**src/rtl/io_port_ctrl_pkg.sv**
```systemverilog
// Shared types and constants for the I/O port sequencing controller.
package io_pkg;

  localparam int NPORTS = 4;
  localparam int PSEL_W = 2;

  typedef enum logic [1:0] {
    IDLE     = 2'b00,
    WAIT_IN  = 2'b01,
    WAIT_OUT = 2'b10,
    DONE     = 2'b11
  } state_e;

  // One-hot decode of a port index, used for the per-port ready/valid strobes.
  function automatic logic [NPORTS-1:0] port_onehot(input logic [PSEL_W-1:0] p);
    logic [NPORTS-1:0] v;
    v    = '0;
    v[p] = 1'b1;
    return v;
  endfunction

endpackage

```
**src/rtl/io_port_ctrl_if.sv**
```systemverilog
// CPU request/response bus plus the four external port handshakes.
// master: the CPU and port registers; slave: the sequencing controller.
interface io_port_ctrl_if #(
  parameter int WIDTH = 8
);
  import io_pkg::*;

  logic                     cpu_in_req;
  logic                     cpu_out_req;
  logic [PSEL_W-1:0]        cpu_port;
  logic [WIDTH-1:0]         cpu_wdata;
  logic [WIDTH-1:0]         cpu_rdata;
  logic                     cpu_busy;
  logic                     cpu_done;
  logic                     cpu_err;

  logic [NPORTS*WIDTH-1:0]  in_data;
  logic [NPORTS-1:0]        in_valid;
  logic [NPORTS-1:0]        in_ready;
  logic [NPORTS*WIDTH-1:0]  out_data;
  logic [NPORTS-1:0]        out_valid;
  logic [NPORTS-1:0]        out_ready;

  modport master (
    output cpu_in_req, cpu_out_req, cpu_port, cpu_wdata,
    input  cpu_rdata, cpu_busy, cpu_done, cpu_err,
    output in_data, in_valid,
    input  in_ready,
    input  out_data, out_valid,
    output out_ready
  );

  modport slave (
    input  cpu_in_req, cpu_out_req, cpu_port, cpu_wdata,
    output cpu_rdata, cpu_busy, cpu_done, cpu_err,
    input  in_data, in_valid,
    output in_ready,
    output out_data, out_valid,
    input  out_ready
  );

endinterface

```
**src/rtl/io_port_ctrl_watchdog.sv**
```systemverilog
// Clearable 8-bit wait timer; expire flags the last permitted wait cycle.
module io_watchdog #(
  parameter int TIMEOUT = 255
) (
  input  logic clk,
  input  logic reset,
  input  logic clr,
  input  logic en,
  output logic expire
);

  logic [7:0] cnt_q, cnt_d;

  // Next count: clear has priority over counting.
  // NOTE: every always_comb output gets a default first, so no path can infer a latch.
  always_comb begin
    cnt_d = cnt_q;
    if (clr) begin
      cnt_d = '0;
    end else if (en) begin
      cnt_d = cnt_q + 8'd1;
    end
  end

  // Count register.
  // NOTE: sequential state uses non-blocking assignments so all flops update together.
  always_ff @(posedge clk or negedge reset) begin
    if (!reset) begin
      cnt_q <= '0;
    end else begin
      cnt_q <= cnt_d;
    end
  end

  assign expire = (cnt_q == 8'(TIMEOUT - 1));

endmodule

```
**src/rtl/io_port_ctrl.sv**
```systemverilog
// Sequences single-cycle CPU IN/OUT requests into a port handshake,
// stalls the CPU while busy, aborts on timeout, owns the held output values.
module io_port_ctrl
  import io_pkg::*;
#(
  parameter int WIDTH   = 8,
  parameter int TIMEOUT = 255
) (
  input logic           clk,
  input logic           reset,
  io_port_ctrl_if.slave bus
);

  state_e                       state_q, state_d;
  logic [PSEL_W-1:0]            psel_q, psel_d;
  logic [WIDTH-1:0]             rdata_q, rdata_d;
  logic [NPORTS-1:0][WIDTH-1:0] out_data_q, out_data_d;
  logic [NPORTS-1:0]            in_ready_q, in_ready_d;
  logic [NPORTS-1:0]            out_valid_q, out_valid_d;
  logic                         busy_q, busy_d;
  logic                         done_q, done_d;
  logic                         err_q, err_d;

  logic [NPORTS-1:0][WIDTH-1:0] in_words;
  logic                         in_hs;
  logic                         out_hs;
  logic                         waiting;
  logic                         expire;

  assign in_words = bus.in_data;
  assign in_hs    = (state_q == WAIT_IN)  && bus.in_valid[psel_q];
  assign out_hs   = (state_q == WAIT_OUT) && bus.out_ready[psel_q];
  assign waiting  = (state_q == WAIT_IN)  || (state_q == WAIT_OUT);

  io_watchdog #(
    .TIMEOUT(TIMEOUT)
  ) u_watchdog (
    .clk   (clk),
    .reset (reset),
    .clr   (state_q == IDLE),
    .en    (waiting && !(in_hs || out_hs)),
    .expire(expire)
  );

  // Next-state, latched port/data and registered strobe decode.
  always_comb begin
    state_d    = state_q;
    psel_d     = psel_q;
    rdata_d    = rdata_q;
    out_data_d = out_data_q;
    err_d      = 1'b0;

    case (state_q)
      IDLE: begin
        // IN wins a tie; the CPU keeps OUT asserted and it is served next.
        if (bus.cpu_in_req) begin
          psel_d  = bus.cpu_port;
          state_d = WAIT_IN;
        end else if (bus.cpu_out_req) begin
          psel_d                   = bus.cpu_port;
          out_data_d[bus.cpu_port] = bus.cpu_wdata;
          state_d                  = WAIT_OUT;
        end
      end
      WAIT_IN: begin
        if (in_hs) begin
          rdata_d = in_words[psel_q];
          state_d = DONE;
        end else if (expire) begin
          err_d   = 1'b1;
          state_d = DONE;
        end
      end
      WAIT_OUT: begin
        if (out_hs) begin
          state_d = DONE;
        end else if (expire) begin
          err_d   = 1'b1;
          state_d = DONE;
        end
      end
      default: state_d = IDLE;
    endcase

    // Strobes are registered from next state and port so they carry no
    // combinational path from in_valid or out_ready.
    busy_d      = (state_d != IDLE);
    done_d      = (state_d == DONE);
    in_ready_d  = (state_d == WAIT_IN)  ? port_onehot(psel_d) : '0;
    out_valid_d = (state_d == WAIT_OUT) ? port_onehot(psel_d) : '0;
  end

  // Controller state and registered outputs.
  always_ff @(posedge clk or negedge reset) begin
    if (!reset) begin
      state_q     <= IDLE;
      psel_q      <= '0;
      rdata_q     <= '0;
      // NOTE: the held output values are architecturally visible, so this
      // register array is reset like any other state rather than left undefined.
      out_data_q  <= '0;
      in_ready_q  <= '0;
      out_valid_q <= '0;
      busy_q      <= 1'b0;
      done_q      <= 1'b0;
      err_q       <= 1'b0;
    end else begin
      state_q     <= state_d;
      psel_q      <= psel_d;
      rdata_q     <= rdata_d;
      out_data_q  <= out_data_d;
      in_ready_q  <= in_ready_d;
      out_valid_q <= out_valid_d;
      busy_q      <= busy_d;
      done_q      <= done_d;
      err_q       <= err_d;
    end
  end

  assign bus.cpu_rdata = rdata_q;
  assign bus.cpu_busy  = busy_q;
  assign bus.cpu_done  = done_q;
  assign bus.cpu_err   = err_q;
  assign bus.in_ready  = in_ready_q;
  assign bus.out_data  = out_data_q;
  assign bus.out_valid = out_valid_q;

endmodule

```
**src/flat_wrapper.sv**
```systemverilog
// flat-port wrapper written by rule: the top's interface ports become plain ports
module io_port_ctrl_flat import io_pkg::*;
#(
  parameter int WIDTH   = 8,
  parameter int TIMEOUT = 255
)
  (clk, reset, bus_cpu_in_req, bus_cpu_out_req, bus_cpu_port, bus_cpu_wdata, bus_cpu_rdata, bus_cpu_busy, bus_cpu_done, bus_cpu_err, bus_in_data, bus_in_valid, bus_in_ready, bus_out_data, bus_out_valid, bus_out_ready);
  io_port_ctrl_if #(.WIDTH(WIDTH)) bus_i ();
  input logic clk;
  input logic reset;
  input wire logic [$bits(bus_i.cpu_in_req)-1:0] bus_cpu_in_req;
  input wire logic [$bits(bus_i.cpu_out_req)-1:0] bus_cpu_out_req;
  input wire logic [$bits(bus_i.cpu_port)-1:0] bus_cpu_port;
  input wire logic [$bits(bus_i.cpu_wdata)-1:0] bus_cpu_wdata;
  output wire logic [$bits(bus_i.cpu_rdata)-1:0] bus_cpu_rdata;
  output wire logic [$bits(bus_i.cpu_busy)-1:0] bus_cpu_busy;
  output wire logic [$bits(bus_i.cpu_done)-1:0] bus_cpu_done;
  output wire logic [$bits(bus_i.cpu_err)-1:0] bus_cpu_err;
  input wire logic [$bits(bus_i.in_data)-1:0] bus_in_data;
  input wire logic [$bits(bus_i.in_valid)-1:0] bus_in_valid;
  output wire logic [$bits(bus_i.in_ready)-1:0] bus_in_ready;
  output wire logic [$bits(bus_i.out_data)-1:0] bus_out_data;
  output wire logic [$bits(bus_i.out_valid)-1:0] bus_out_valid;
  input wire logic [$bits(bus_i.out_ready)-1:0] bus_out_ready;
  assign bus_i.cpu_in_req = bus_cpu_in_req;
  assign bus_i.cpu_out_req = bus_cpu_out_req;
  assign bus_i.cpu_port = bus_cpu_port;
  assign bus_i.cpu_wdata = bus_cpu_wdata;
  assign bus_cpu_rdata = bus_i.cpu_rdata;
  assign bus_cpu_busy = bus_i.cpu_busy;
  assign bus_cpu_done = bus_i.cpu_done;
  assign bus_cpu_err = bus_i.cpu_err;
  assign bus_i.in_data = bus_in_data;
  assign bus_i.in_valid = bus_in_valid;
  assign bus_in_ready = bus_i.in_ready;
  assign bus_out_data = bus_i.out_data;
  assign bus_out_valid = bus_i.out_valid;
  assign bus_i.out_ready = bus_out_ready;
  io_port_ctrl #(.WIDTH(WIDTH), .TIMEOUT(TIMEOUT)) u_core (.clk(clk), .reset(reset), .bus(bus_i));
endmodule
```
**config.mk**
```make
export PLATFORM = ihp-sg13g2
export DESIGN_NAME = io_port_ctrl_flat
export DESIGN_NICKNAME = d
export VERILOG_FILES = /design/src/rtl/io_port_ctrl_pkg.sv /design/src/rtl/io_port_ctrl_if.sv /design/src/rtl/io_port_ctrl_watchdog.sv /design/src/rtl/io_port_ctrl.sv /design/src/flat_wrapper.sv
export SDC_FILE = /design/constraint.sdc
export NUM_CORES = 1
export LEC_CHECK = 0
export ABC_CLOCK_PERIOD_IN_PS = 1650
export BUFFER_PORTS_ARGS = -buffer_cell sg13g2_buf_2
export CORE_UTILIZATION = 37
export DETAILED_ROUTE_END_ITERATION = 10
export MAX_ROUTING_LAYER = Metal4
export SLEW_MARGIN = 20
export SYNTH_ARGS = -nofsm -noshare
export SYNTH_HDL_FRONTEND = slang
export SYNTH_SLANG_ARGS = --single-unit
export TNS_END_PERCENT = 20
```
**constraint.sdc**
```tcl
create_clock -name clk -period 1.65 [get_ports clk]
set_clock_uncertainty 0.05 [all_clocks]
set_input_delay 0.165 -clock clk [delete_from_list [all_inputs] [get_ports clk]]
set_output_delay 0.165 -clock clk [all_outputs]
set_load 0.05 [all_outputs]
```
==> Word level (Yosys, flattened, before mapping) <==
Cells that the tools add are included.
{ "classes": {"n_bitwise": 1, "mux": 28, "n_reduce_logical": 13, "eq_ne": 6, "addsub": 1, "n_lt_le_gt_ge": 5} }
{ "ops": {"columns": ["cell", "count"], "rows": [
  ["$bwmux W32", 1],
  ["$mux W8", 4],
  ["$bmux W8 S2", 1],
  ["$demux W8 S2", 1],
  ["$mux W2", 8],
  ["$lt A2 B3 Y1 const B", 3],
  ["$add A8 B1 Y8 const B", 1],
  ["$eq A8 B8 Y1 const B", 1],
  ["$mux W4", 2],
  ["$eq A2 B2 Y1 const B", 3],
  ["$mux W1", 6],
  ["$pmux W2 S3", 1],
  ["$logic_and A1 B1 Y1", 5],
  ["$bmux W1 S2", 2],
  ["$eq A2 B1 Y1 const B", 2],
  ["$ge A2 B1 Y1 const B", 2],
  ["$reduce_bool A2 Y1", 2],
  ["$reduce_and A3 Y1", 1],
  ["$demux W1 S2", 1],
  ["$logic_not A2 Y1", 1],
  ["$logic_or A1 B1 Y1", 2],
  ["$pmux W1 S2", 1],
  ["$reduce_and A2 Y1", 1],
  ["$logic_not A1 Y1", 1],
  ["$not A1 Y1", 1]
]} }
{ "word_totals": {"ff_bits": 63, "elab_cells": 67, "output_inout_bits": 51, "in_bits": 54} }

==> Longest topological paths before layout <==
Gate-level depths: netlist of the first run.
{ "logic_depth": {"ltp_word": 8, "depth_mapped": 7, "ltp_nobuf": 5} }

==> Cells and area by module <==
A second synthesis of the first run with hierarchy kept.
{ "hier_totals": {"cells_unflattened": 220, "hier_area_um2": 5240.0} }
{ "modules_own_cells": {"columns": ["module", "n_inst", "area_each_um2", "cells_per_inst"], "rows": [
  ["io_port_ctrl", 1, 4541.4, 181],
  ["io_watchdog", 1, 698.5, 39]
]} }

==> Worst setup path after synthesis of the first run <==
No wires, ideal clock.
{ "synth_path": {"path_type": "register to register", "start": "register u_core.psel_q[1]", "end": "register u_core.rdata_q[0] (netlist: u_core.bus.cpu_rdata[0])", "n_path_buf": 2, "t_arrival_ns": 1.012, "required_ns": 1.477, "path_stages_with_launch": 7, "slack_ns": 0.464, "setup_time_ns": 0.123, "cell_sequence": "dfrbpq_1 -> buf_16 -> mux2_2 -> mux2_1 -> nand3b_1 -> buf_2 -> mux2_1"} }
{ "synth_between": {"elab_chain_len": 4} }
{ "synth_lines": {"columns": ["element", "line", "source"], "rows": [
  ["start: declaration", "io_port_ctrl.sv:15", "logic [PSEL_W-1:0] psel_q, psel_d;"],
  ["start signal: assignment", "io_port_ctrl.sv:109", "psel_q <= psel_d;"],
  ["$bmux W1 S2", "io_port_ctrl.sv:31", "assign in_hs = (state_q == WAIT_IN) && bus.in_valid[psel_q];"],
  ["$mux W1 (not written as such)", "io_port_ctrl.sv:31", null],
  ["$logic_and A1 B1 Y1", "io_port_ctrl.sv:31", null],
  ["$reduce_and A2 Y1 (no line)", null, null],
  ["end signal: assignment", "io_port_ctrl.sv:110", "rdata_q <= rdata_d;"],
  ["end: declaration", "io_port_ctrl.sv:16", "logic [WIDTH-1:0] rdata_q, rdata_d;"]
]} }
Parallel ways exist; a longest one is shown, timed or not. The select of a mux whose other input is x is not followed.
A chain may end at the register's enable or synchronous reset.

==> Final worst setup path of the first run <==
{ "layout_path": {"start": "register u_core.psel_q[1]", "end": "register u_core.rdata_q[4] (netlist: u_core.bus.cpu_rdata[4])"} }
The elaborated chain is that of the path after synthesis.

==> results by group, run 1 <==
Floorplanning
  – Die W: 154 um
  – I/O pin count: around 110
  – Die area: 23800 um^2
  – Initial Util: 0.379
  – Total core area: 13900 um^2
  – Rows: 31
  – Die Ht: 154 um
  – Tap cells: 0

Clock network
  – Hold buffer count at CTS: 9
  – Bufs on Longest Clock Path: 2
  – Clk pin slew, worst setup/hold paths: about 30 ps
  – Clock Latency Late Sink: about 330 ps
  – Clock H-tree levels: 4
  – CTS sink count: 63
  – Setup Buffers After CTS: 0
  – CTS tree: done
  – Root Driver: buf_4
  – Cts repair resizes: 0
  – Num CTS Buffers: 17

Worst hold path
  – Worst min path class: in2reg

GRT
  – Grt ovf: 0
  – Vias in the first global route: 2405
  – Largest net degree at the start of global routing: 17
  – Global-route wire length before repair: 16400 um
  – GRT Overall Usage: 0.0866
  – Initial antenna violation count: 0

Logic synthesis
  – Cell Area, Synth: 5260 um^2
  – Post-synthesis sequential area ratio: 0.587
  – Mapped Cells: 213
  – Yosys cell types: 28
  – Synth Area per Inst: 24.7 um^2
  – Net Count, Synth: roughly 270
  – Flops & latches, synth: 63
  – Synth warn: 1

Power
  – P_leak: slightly below 500 nW
  – Internal power: 0.00460 W
  – Worst vdd ir: 0.0148 V
  – Net Sw Frac: 0.314
  – Pwr/cell area: between 900 and 1000 nW/um^2
  – Tot Pwr: 0.00670 W
  – Clk network pwr share: 0.170
  – Comb pwr share: 0.362
  – Sw Pwr: between 0.002 and 0.0025 W
  – Power share of the sequential group: 0.468

Critical path
  – Slowest CP cell: nand3b_1
  – Crit-path cells: mux2_2 -> mux2_1 -> nand3b_1 -> mux2_1
  – Required @ worst endpoint: 1810 ps
  – Critical path's largest stage delay: ~380 ps
  – Bufs and invs on worst path: 0
  – Worst Path Arrival: 1560 ps
  – CP Launch Type: flip-flop
  – Crit end category: flip-flop
  – Most common cell on crit path: mux2_1
  – Crit Path Class: reg2reg
  – Delay-heaviest family, CP: multiplexers
  – Crit-path max FO: 8

Drt
  – Iteration-0 DRC Markers: 73
  – Metal4 WL: 20 um
  – Metal2 wire length: 5220 um
  – DRC Markers: 0
  – Metal3 Wirelength: 5180 um
  – DR pass1 iterations: 4
  – Vias per cell: ~6
  – Total number of vias: 2094
  – Antenna-violating nets left: 0
  – Final wirelength: 10400 um
  – Wire per inst: 29.1 um

Timing
  – Max-fanout violation count: 1
  – Hold Fails Final Rpt: 0
  – Worst-Margin Slew: about 430 ps
  – FMAX: 714 MHz
  – Final setup viols: 0
  – Slew Limit Headroom: 0.827
  – Post-route minimum period: 1400 ps
  – Setup Total Neg Slack: 0 ps
  – Max Transition Viols Final: 0
  – RSZ-0062 raised after global routing: no
  – Part of the cycle the worst path needs: 0.849

Layout
  – Most common cell after layout, fill and taps aside: buf_2
  – Fin nets: a little over 400
  – Fillers: ~800
  – Commonest cells after routing, fill and taps aside: 104 x buf_2, 63 x dfrbpq_1, 46 x mux2_1, 24 x buf_1, 16 x buf_8
  – Share of post-route cells with drive strength above 1: 0.369
  – Area delta synth->final: 28.4%
  – Post-Layout Cell Count: 358
  – Ant. Diodes: 0

Placed design
  – Dpl cells: 331
  – GP Congestion: approximately 0.70
  – Hpwl dp: just over 8000 um
  – Input/output buffers: 104

Run
  – MaxCap Viol Count: 0

Status
  – Failing checks: max-fanout violations
  – Status: complete, but fails checks
==> per-layer routing <==
layer / GRT usage / up-vias / share of wire
Metal4: 0 / 0 / 0.0019
Metal2: 0.147 / 960 / 0.50
Metal5: - / - / 0
Metal1: - / 1127 / -
Metal3: 0.107 / 7 / 0.50
==> power by group through the flow <==
stage | Sequential (W) | Combinational (W) | Clock (W)
final | 0.00313 | 0.00243 | 0.00114
after global routing | 0.00319 | 0.00258 | 0.00122
after CTS | 0.00314 | 0.00245 | 0.00116
after detailed placement | 0.00315 | 0.00244 | 0
after global placement | 0.00315 | 0.00240 | 0
after floorplan | 0.00394 | 0.00105 | 0
==> stage by stage <==
stage	instance area [um^2]	worst slack (ps)	hold WS [ps]	utilization
final	6760	250	26.8	0.486
after global routing	6760	125	24.0	0.486
after floorplan	5260	464	212	-
after detailed placement	6210	223	259	0.447
after CTS	6760	209	19.0	0.486
after global placement	6210	268	258	0.447
==> tightest hold or removal path, cell delays in order <==
cell and delay (ps):
buf_2 70, nor2_1 50, o21ai_1 70
==> state kept, by name, summed over array words and instances, names as in the netlist <==
name and cells:
u_core.psel_q 2, u_core.bus.cpu_rdata 8, u_core.u_watchdog.cnt_q 8, u_core.bus.out_data 32
u_core.bus.cpu_err 1, u_core.bus.cpu_done 1, u_core.bus.out_valid 4, u_core.bus.cpu_busy 1
u_core.bus.in_ready 4, u_core.state_q 2
==> final timing paths <==
| kind | from | endpoint | slack [ps] | depth (start not counted) |
|---|---|---|---|---|
| min in group asynchronous | reset | u_core.bus.out_data[1]$_DFFE_PN0P_ | 370 | 2 |
| max in group asynchronous | reset | u_core.bus.cpu_rdata[2]$_DFFE_PN0P_ | 690 | 4 |
| max | u_core.psel_q[1]$_DFF_PN0_ | u_core.bus.cpu_rdata[4]$_DFFE_PN0P_ | 250 | 4 |
| min reg2reg | u_core.bus.cpu_rdata[1]$_DFFE_PN0P_ | u_core.bus.cpu_rdata[1]$_DFFE_PN0P_ | 270 | 1 |
| max reg2reg | u_core.psel_q[1]$_DFF_PN0_ | u_core.bus.cpu_rdata[4]$_DFFE_PN0P_ | 250 | 4 |
| min | bus_cpu_in_req | u_core.state_q[0]$_DFF_PN0_ | 30 | 3 |
==> cell type report <==
type	instances	area, um^2	area share
Clock buffer	17	392	0.0580
Clock inverter	1	5.44	0.000806
Inverter	3	16.3	0.00242
Multi-Input combinational cell	137	1990	0.295
Sequential cell	63	3090	0.457
Timing Repair Buffer	137	1260	0.187
==> cell usage after synthesis <==
library cell | count | area, um^2
nor4_2 | 2 | 43.5
nor2b_1 | 3 | 27.2
a21oi_2 | 1 | 14.5
buf_1 | 6 | 43.5
buf_8 | 1 | 23.6
nand4_1 | 2 | 21.8
mux2_2 | 3 | 59.9
buf_2 | 1 | 9.07
and4_1 | 2 | 29.0
or3_1 | 1 | 12.7
o21ai_1 | 9 | 81.6
or2_1 | 4 | 36.3
nand2_1 | 4 | 29.0
nor3_2 | 1 | 16.3
nor3_1 | 14 | 127
or3_2 | 4 | 58.1
buf_16 | 2 | 90.7
mux2_1 | 46 | 835
and2_1 | 3 | 27.2
nor2_1 | 9 | 65.3
nand3b_1 | 3 | 38.1
nand2b_1 | 6 | 54.4
mux4_1 | 8 | 305
dfrbpq_1 | 63 | 3090
inv_1 | 3 | 16.3
a21oi_1 | 7 | 63.5
a22oi_1 | 1 | 10.8
nand3_1 | 4 | 36.3
==> cells by family (layout without fill, tap and decap cells) <==
kind of cell,Yosys count,in the layout,share of synthesized area
flip-flops,63,63,0.587
AND/OR/NAND/NOR,62,62,0.118
multiplexers,57,57,0.228
AO/OA/AOI/OAI,18,18,0.0324
buffers and inverters,13,158,0.0348
(Power assumes the default switching activity.)
==> run 2: changes to the inputs <==
Settings changed: ABC_AREA set to 1, ABC_CLOCK_PERIOD_IN_PS 1650 to 1200.
Clock period 1.65 ns to 1.2 ns, I/O delays scaled along.
==> results by group, run 2 <==
Logic synthesis
  – Synth top area share: 0.576 (-0.0107)
  – Top_reg_cell synth: dfrbpq_1
  – Yosys top cell by area: dfrbpq_1
  – Synth Area per Inst: 16.7 um^2 (-32%)
  – Mapped Cells: 321 (+51%)
  – Cell Area, Synth: 5360 um^2 (+1.9%)
  – Yosys cell types: 23 (-18%)
  – Post-synthesis sequential area ratio: 0.576 (-0.0107)
  – Top cells by count, synth: 71 x nand2_1, 63 x dfrbpq_1, 60 x o21ai_1
  – Largest cells by area after synthesis: dfrbpq_1 58%, o21ai_1 10%, nand2_1 9.6%
  – Net Count, Synth: 375 (+40%)
  – Flops & latches, synth: 63 (unchanged)
  – Most frequent cell after synthesis: nand2_1
  – Synth warn: 1 (unchanged)

Layout
  – Commonest cells after routing, fill and taps aside: 110 x buf_2, 70 x nand2_1, 61 x dfrbpq_1, 60 x o21ai_1, 31 x inv_1
  – Most common cell after layout, fill and taps aside: buf_2
  – Flip-flop count of the largest register after layout: 32 (unchanged)
  – Fin nets: 527 (+28%)
  – Post-layout instance area: 6940 um^2 (+2.8%)
  – Post-Layout Cell Count: 472 (+32%)
  – Ant. Diodes: 0 (unchanged)
  – Share of post-route cells with drive strength above 1: 0.320 (-0.0488)
  – Area delta synth->final: 29.6%

Drt
  – Final wirelength: 11400 um (+9.3%)
  – Antenna-violating nets left: 0 (unchanged)
  – Wire per inst: 24.1 um (-17%)
  – Metal2 wire length: 5480 um (+5.0%)
  – Vias per cell: 5.44 (-6.9%)
  – DRC Markers: 0 (unchanged)
  – Metal3 Wirelength: 5760 um (+11%)
  – Metal4 WL: 141 um (+610%)
  – Iteration-0 DRC Markers: 88 (+21%)
  – DR pass1 iterations: 4 (unchanged)
  – Total number of vias: 2570 (+23%)

Run
  – MaxCap Viol Count: 0 (unchanged)

Critical path
  – Worst Path Arrival: 1240 ps (-320 ps)
  – CP Launch Type: flip-flop
  – Crit Path Class: reg2reg
  – Crit-path cells: nor2_2 -> inv_2 -> nor3_2 -> nand3_1 -> buf_4 -> buf_1 -> o21ai_1
  – Slowest CP cell: dfrbpq_1
  – Crit-path max FO: 8 (unchanged)
  – Required @ worst endpoint: 1340 ps (-470 ps)
  – Crit end category: flip-flop
  – Critical path's largest stage delay: 190 ps (-190 ps)

Worst hold path
  – Worst min path class: in2reg

GRT
  – Global-route wire length before repair: 17600 um (+7.7%)
  – Initial antenna violation count: 0 (unchanged)
  – Largest net degree at the start of global routing: 17 (unchanged)
  – Vias in the first global route: 2768 (+15%)
  – GRT Overall Usage: 0.0906 (+0.00392)
  – Grt ovf: 0 (unchanged)

Timing
  – RSZ-0062 raised after global routing: yes
  – Max Transition Viols Final: 0 (unchanged)
  – Slew Limit Headroom: 0.910 (+0.0836)
  – Final setup viols: 0 (unchanged)
  – Hold Fails Final Rpt: 0 (unchanged)
  – Post-route minimum period: 1100 ps (-296 ps)
  – Part of the cycle the worst path needs: 0.920 (+0.0717)
  – Worst-Margin Slew: 225 ps (-210 ps)
  – Max-fanout violation count: 1 (unchanged)
  – FMAX: 905 MHz (+27%)
  – Worst hold margin: 9.90 ps (-16.9 ps)

Power
  – P_leak: 484 nW (-1.5%)
  – Internal power: 0.00602 W (+31%)
  – Sw Pwr: 0.00311 W (+48%)
  – Power share of the sequential group: 0.466 (-0.002)
  – Worst vdd ir: 0.0197 V (+33%)
  – Clk network pwr share: 0.171 (about the same)
  – Comb pwr share: 0.363 (about the same)
  – Pwr/cell area: 1320 nW/um^2 (+33%)
  – Net Sw Frac: 0.341 (+0.0264)

Floorplanning
  – Rows: 31 (unchanged)
  – Die area: 24100 um^2 (+1.4%)
  – Initial Util: 0.381 (+0.00242)
  – Die Ht: 155 um (+0.72%)
  – Total core area: 14100 um^2 (+1.2%)
  – Die W: 155 um (+0.72%)
  – I/O pin count: 105 (unchanged)
  – Tap cells: 0 (unchanged)

Clock network
  – Clk pin slew, worst setup/hold paths: 30 ps (about the same)
  – Clock Latency Late Sink: 320 ps (about the same)
  – Bufs on Longest Clock Path: 2 (unchanged)
  – CTS tree: done
  – Num CTS Buffers: 17 (unchanged)
  – CTS sink count: 63 (unchanged)
  – Clock H-tree levels: 4 (unchanged)
  – Root Driver: buf_4

Placed design
  – DP Area: 6430 um^2 (+3.5%)
  – Input/output buffers: 104 (unchanged)
  – Dpl cells: 447 (+35%)
  – Hpwl dp: 9350 um (+13%)
  – GP Congestion: 0.670 (-4.0%)

Status
  – Status: complete, but fails checks
  – Failing checks: max-fanout violations
[run 2: changes by cell type after synthesis, sizes merged, moves of 4 or more]
cell / before / now
buf: 10 / 14
a21oi: 8 / 12
mux4: 8 / 0
nand3: 4 / 10
inv: 3 / 33
or3: 5 / 0
o21ai: 9 / 60
nand2: 4 / 78
or2: 4 / 0
nand4: 2 / 8
nand2b: 6 / 0
nor3: 15 / 6
mux2: 49 / 8
nor2: 9 / 19
[run 2: worst max-delay path, delay by kind of cell, from the launching register on]
family	cells	cell delay (ps)
AOI/OAI and AO/OA	1	110
buffers and inverters	3	290
DFF	1	190
and+or+nand+nor	3	330
[run 2: cell type report]
cell class,instances,area (um^2)
Timing Repair Buffer,147,1360
Inverter,33,189
Sequential cell,63,3090
Multi-Input combinational cell,211,1900
Clock buffer,17,392
Fill cell,843,7120
Clock inverter,1,5.44
[run 2: per-layer routing]
metal	part of all wire	GRT usage
Metal3	0.51	0.118
Metal5	0	-
Metal2	0.48	0.146
Metal4	0.012	0
[run 2: cell families after synthesis]
logic type,after synthesis,share of synthesized area
AO/OA/AOI/OAI,72,0.122
AND/OR/NAND/NOR,126,0.191
flip-flops,63,0.576
XOR/XNOR,5,0.0135
multiplexers,8,0.0271
buffers and inverters,47,0.0704
[run 2: worst paths after layout]
| kind | end | slack [ps] | start | cells past startpoint |
|---|---|---|---|---|
| max | u_core.bus.out_data[21]$_DFFE_PN0P_ | 100 | u_core.state_q[1]$_DFF_PN0_ | 7 |
| min | u_core.bus.out_data[23]$_DFFE_PN0P_ | 10 | bus_cpu_wdata[7] | 3 |
| max reg2reg | u_core.bus.out_data[21]$_DFFE_PN0P_ | 100 | u_core.state_q[1]$_DFF_PN0_ | 7 |
| min reg2reg | u_core.bus.out_data[30]$_DFFE_PN0P_ | 240 | u_core.bus.out_data[30]$_DFFE_PN0P_ | 2 |
| max in group asynchronous | u_core.u_watchdog.cnt_q[2]$_DFFE_PN0P_ | 380 | reset | 4 |
| min in group asynchronous | u_core.bus.out_data[9]$_DFFE_PN0P_ | 350 | reset | 2 |
[run 2: per-stage QoR]
stage	power (W)	worst slack, ps	TNS, ps	utilization
detailed placement	0.00759	51.1	0	0.457
global placement	0.00753	97.9	0	0.457
global route	0.00961	-4.11	-5.84	0.494
finish	0.00913	95.5	0	0.494
floorplan	0.00660	172	0	-
CTS	0.00919	41.5	0	0.491
[run 2: power groups by stage]
stage / Clock (W) / Sequential, W / Combinational, W
after floorplan: 0 / 0.00535 / 0.00125
after global placement: 0 / 0.00428 / 0.00325
after detailed placement: 0 / 0.00428 / 0.00331
after CTS: 0.00160 / 0.00426 / 0.00333
after global routing: 0.00170 / 0.00433 / 0.00359
final: 0.00156 / 0.00426 / 0.00332
[run 2: timing repair]
item / in CTS / in global routing
setup endpoints to repair: 0 / 37
setup buffers: 0 / 2
hold buffers: 5 / 0
hold endpoints to repair: 12 / 0
gates resized for setup: 0 / 5
==> run 3: changes to the inputs <==
Settings changed: PLACE_DENSITY set to 0.6.
==> results by group, run 3 (synthesized netlist as in run 2, its figures left out) <==
Status
  – Status: complete, but fails checks
  – Failing checks: max-fanout violations

Drt
  – Total number of vias: 2591 (+0.82%)
  – DR pass1 iterations: 4 (unchanged)
  – Metal2 wire length: 6050 um (+10%)
  – Iteration-0 DRC Markers: 122 (+39%)
  – Metal4 WL: 147 um (+4.3%)
  – Antenna-violating nets left: 0 (unchanged)
  – Metal3 Wirelength: 5520 um (-4.2%)
  – Wire per inst: 24.4 um (+1.1%)
  – Vias per cell: 5.39 (-1.1%)
  – DRC Markers: 0 (unchanged)
  – Final wirelength: 11700 um (+3.0%)

Timing
  – RSZ-0062 raised after global routing: no
  – Slew Limit Headroom: 0.909 (-0.00123)
  – Setup Total Neg Slack: 0 ps (unchanged)
  – Max-fanout violation count: 1 (unchanged)
  – Worst-Margin Slew: 228 ps (+3.07 ps)
  – Worst hold margin: 7.67 ps (-2.23 ps)
  – Final setup viols: 0 (unchanged)
  – Part of the cycle the worst path needs: 0.920 (about the same)
  – Hold Fails Final Rpt: 0 (unchanged)
  – Max Transition Viols Final: 0 (unchanged)
  – FMAX: 906 MHz (about the same)
  – Post-route minimum period: 1100 ps (-0.835 ps)

Clock network
  – Root Driver: buf_4
  – CTS tree: done
  – Clk pin slew, worst setup/hold paths: 30 ps (about the same)
  – Clock H-tree levels: 4 (unchanged)
  – Clock Latency Late Sink: 320 ps (about the same)
  – CTS sink count: 63 (unchanged)
  – Bufs on Longest Clock Path: 2 (unchanged)
  – Num CTS Buffers: 17 (unchanged)

Layout
  – Fin util: 0.498 (+0.00374)
  – Area delta synth->final: 30.5%
  – Most common cell after layout, fill and taps aside: buf_2
  – Flip-flop count of the largest register after layout: 32 (unchanged)
  – Commonest cells after routing, fill and taps aside: 114 x buf_2, 71 x nand2_1, 61 x dfrbpq_1, 60 x o21ai_1, 32 x buf_1
  – Fin nets: 536 (+1.7%)
  – Ant. Diodes: 0 (unchanged)
  – Share of post-route cells with drive strength above 1: 0.318 (-0.00183)

Floorplanning
  – Rows: 31 (unchanged)
  – Die W: 155 um (unchanged)
  – I/O pin count: 105 (unchanged)
  – Total core area: 14100 um^2 (unchanged)
  – Tap cells: 0 (unchanged)
  – Die area: 24100 um^2 (unchanged)
  – Initial Util: 0.381 (unchanged)
  – Die Ht: 155 um (unchanged)

GRT
  – Vias in the first global route: 2785 (+0.61%)
  – Global-route wire length before repair: 18000 um (+2.3%)
  – Grt ovf: 0 (unchanged)
  – Initial antenna violation count: 0 (unchanged)
  – Largest net degree at the start of global routing: 17 (unchanged)
  – GRT Overall Usage: 0.0927 (+0.00218)

Critical path
  – R2r worst-path depth: 7 (unchanged)
  – CP Launch Type: flip-flop
  – Crit-path cells: nor2_2 -> inv_2 -> nor3_2 -> nand3_1 -> buf_4 -> buf_1 -> o21ai_1
  – Crit end category: flip-flop
  – Worst Path Arrival: 1250 ps (about the same)
  – Crit-path max FO: 8 (unchanged)
  – Worst reg2reg path startpoint: u_core.state_q[0]$_DFF_PN0_
  – Critical path capture point: u_core.bus.out_data[24]$_DFFE_PN0P_
  – Slowest CP cell: dfrbpq_2
  – Critical R2R Capture: u_core.bus.out_data[24]$_DFFE_PN0P_
  – Critical path's largest stage delay: 200 ps (about the same)
  – R2r setup slk: 100 ps (about the same)
  – Crit Path Class: reg2reg
  – Crit path launch: u_core.state_q[0]$_DFF_PN0_
  – Required @ worst endpoint: 1340 ps (about the same)

Run
  – MaxCap Viol Count: 0 (unchanged)

Placed design
  – Input/output buffers: 104 (unchanged)
  – Hpwl dp: 9560 um (+2.2%)
  – GP Congestion: 0.649 (-3.1%)

Power
  – Worst vdd ir: 0.0119 V (-40%)
  – P_leak: 482 nW (-0.36%)
  – Pwr/cell area: 1320 nW/um^2 (+0.31%)

Worst hold path
  – Hold_sp: bus_cpu_wdata[4]
  – Worst Hold Depth: 3 (unchanged)
  – Worst min path class: in2reg
[run 3: cell count changes in the layout (fill, tap and decap cells not counted), sizes merged]
cell  delta
buf      +9
[run 3: repair_timing]
item                       in CTS  in global routing
hold buffers                    4                  1
setup buffers                   0                 10
hold endpoints to repair        8                  1
resized for setup               0                  5
setup endpoints to repair       0                 38
[run 3: worst min path at each step]
stage	end	slack, ps
5_1_grt	u_core.bus.out_data[0]$_DFFE_PN0P_	0.5
6_report	u_core.bus.out_data[12]$_DFFE_PN0P_	8
2_1_floorplan	u_core.bus.cpu_busy$_DFF_PN0_	170
3_3_place_gp	u_core.bus.out_data[30]$_DFFE_PN0P_	230
3_5_place_dp	u_core.bus.out_data[28]$_DFFE_PN0P_	230
4_1_cts	u_core.bus.out_data[0]$_DFFE_PN0P_	2
[run 3: metal layers]
metal	vias to the layer above	GRT usage	share of wire
Metal1	1422	-	-
Metal5	-	-	0
Metal2	1142	0.159	0.52
Metal4	0	0	0.013
Metal3	27	0.113	0.47
[run 3: metrics by stage]
step	std cells	power (W)	area (um^2)	setup slack (ps)
finish	481	0.00923	7000	96.3
global route	481	0.00973	7000	4.42
CTS	470	0.00922	6890	34.5
detailed placement	448	0.00762	6430	43.8
global placement	448	0.00756	6430	103
floorplan	321	0.00660	5360	172
[run 3: worst max-delay path: cells and delay by family (launching register included)]
family	cells	cell delay, ps
and+or+nand+nor	3	340
buffers and inverters	3	280
DFF	1	200
AOI/OAI and AO/OA	1	100
[run 3: power by group]
group | internal (W) | switching (W)
Clock | 0.00100 | 0.000571
Combinational | 0.00111 | 0.00227
Sequential | 0.00398 | 0.000300
Total | 0.00609 | 0.00314
[run 3: final cells by class]
cell class	count	area [um^2]
clock buffers	17	392
clock inverters	1	5.44
fillers	835	7070
inverters	33	189
multi-input cells	211	1900
flip-flops and latches	63	3090
repair buffers	156	1420
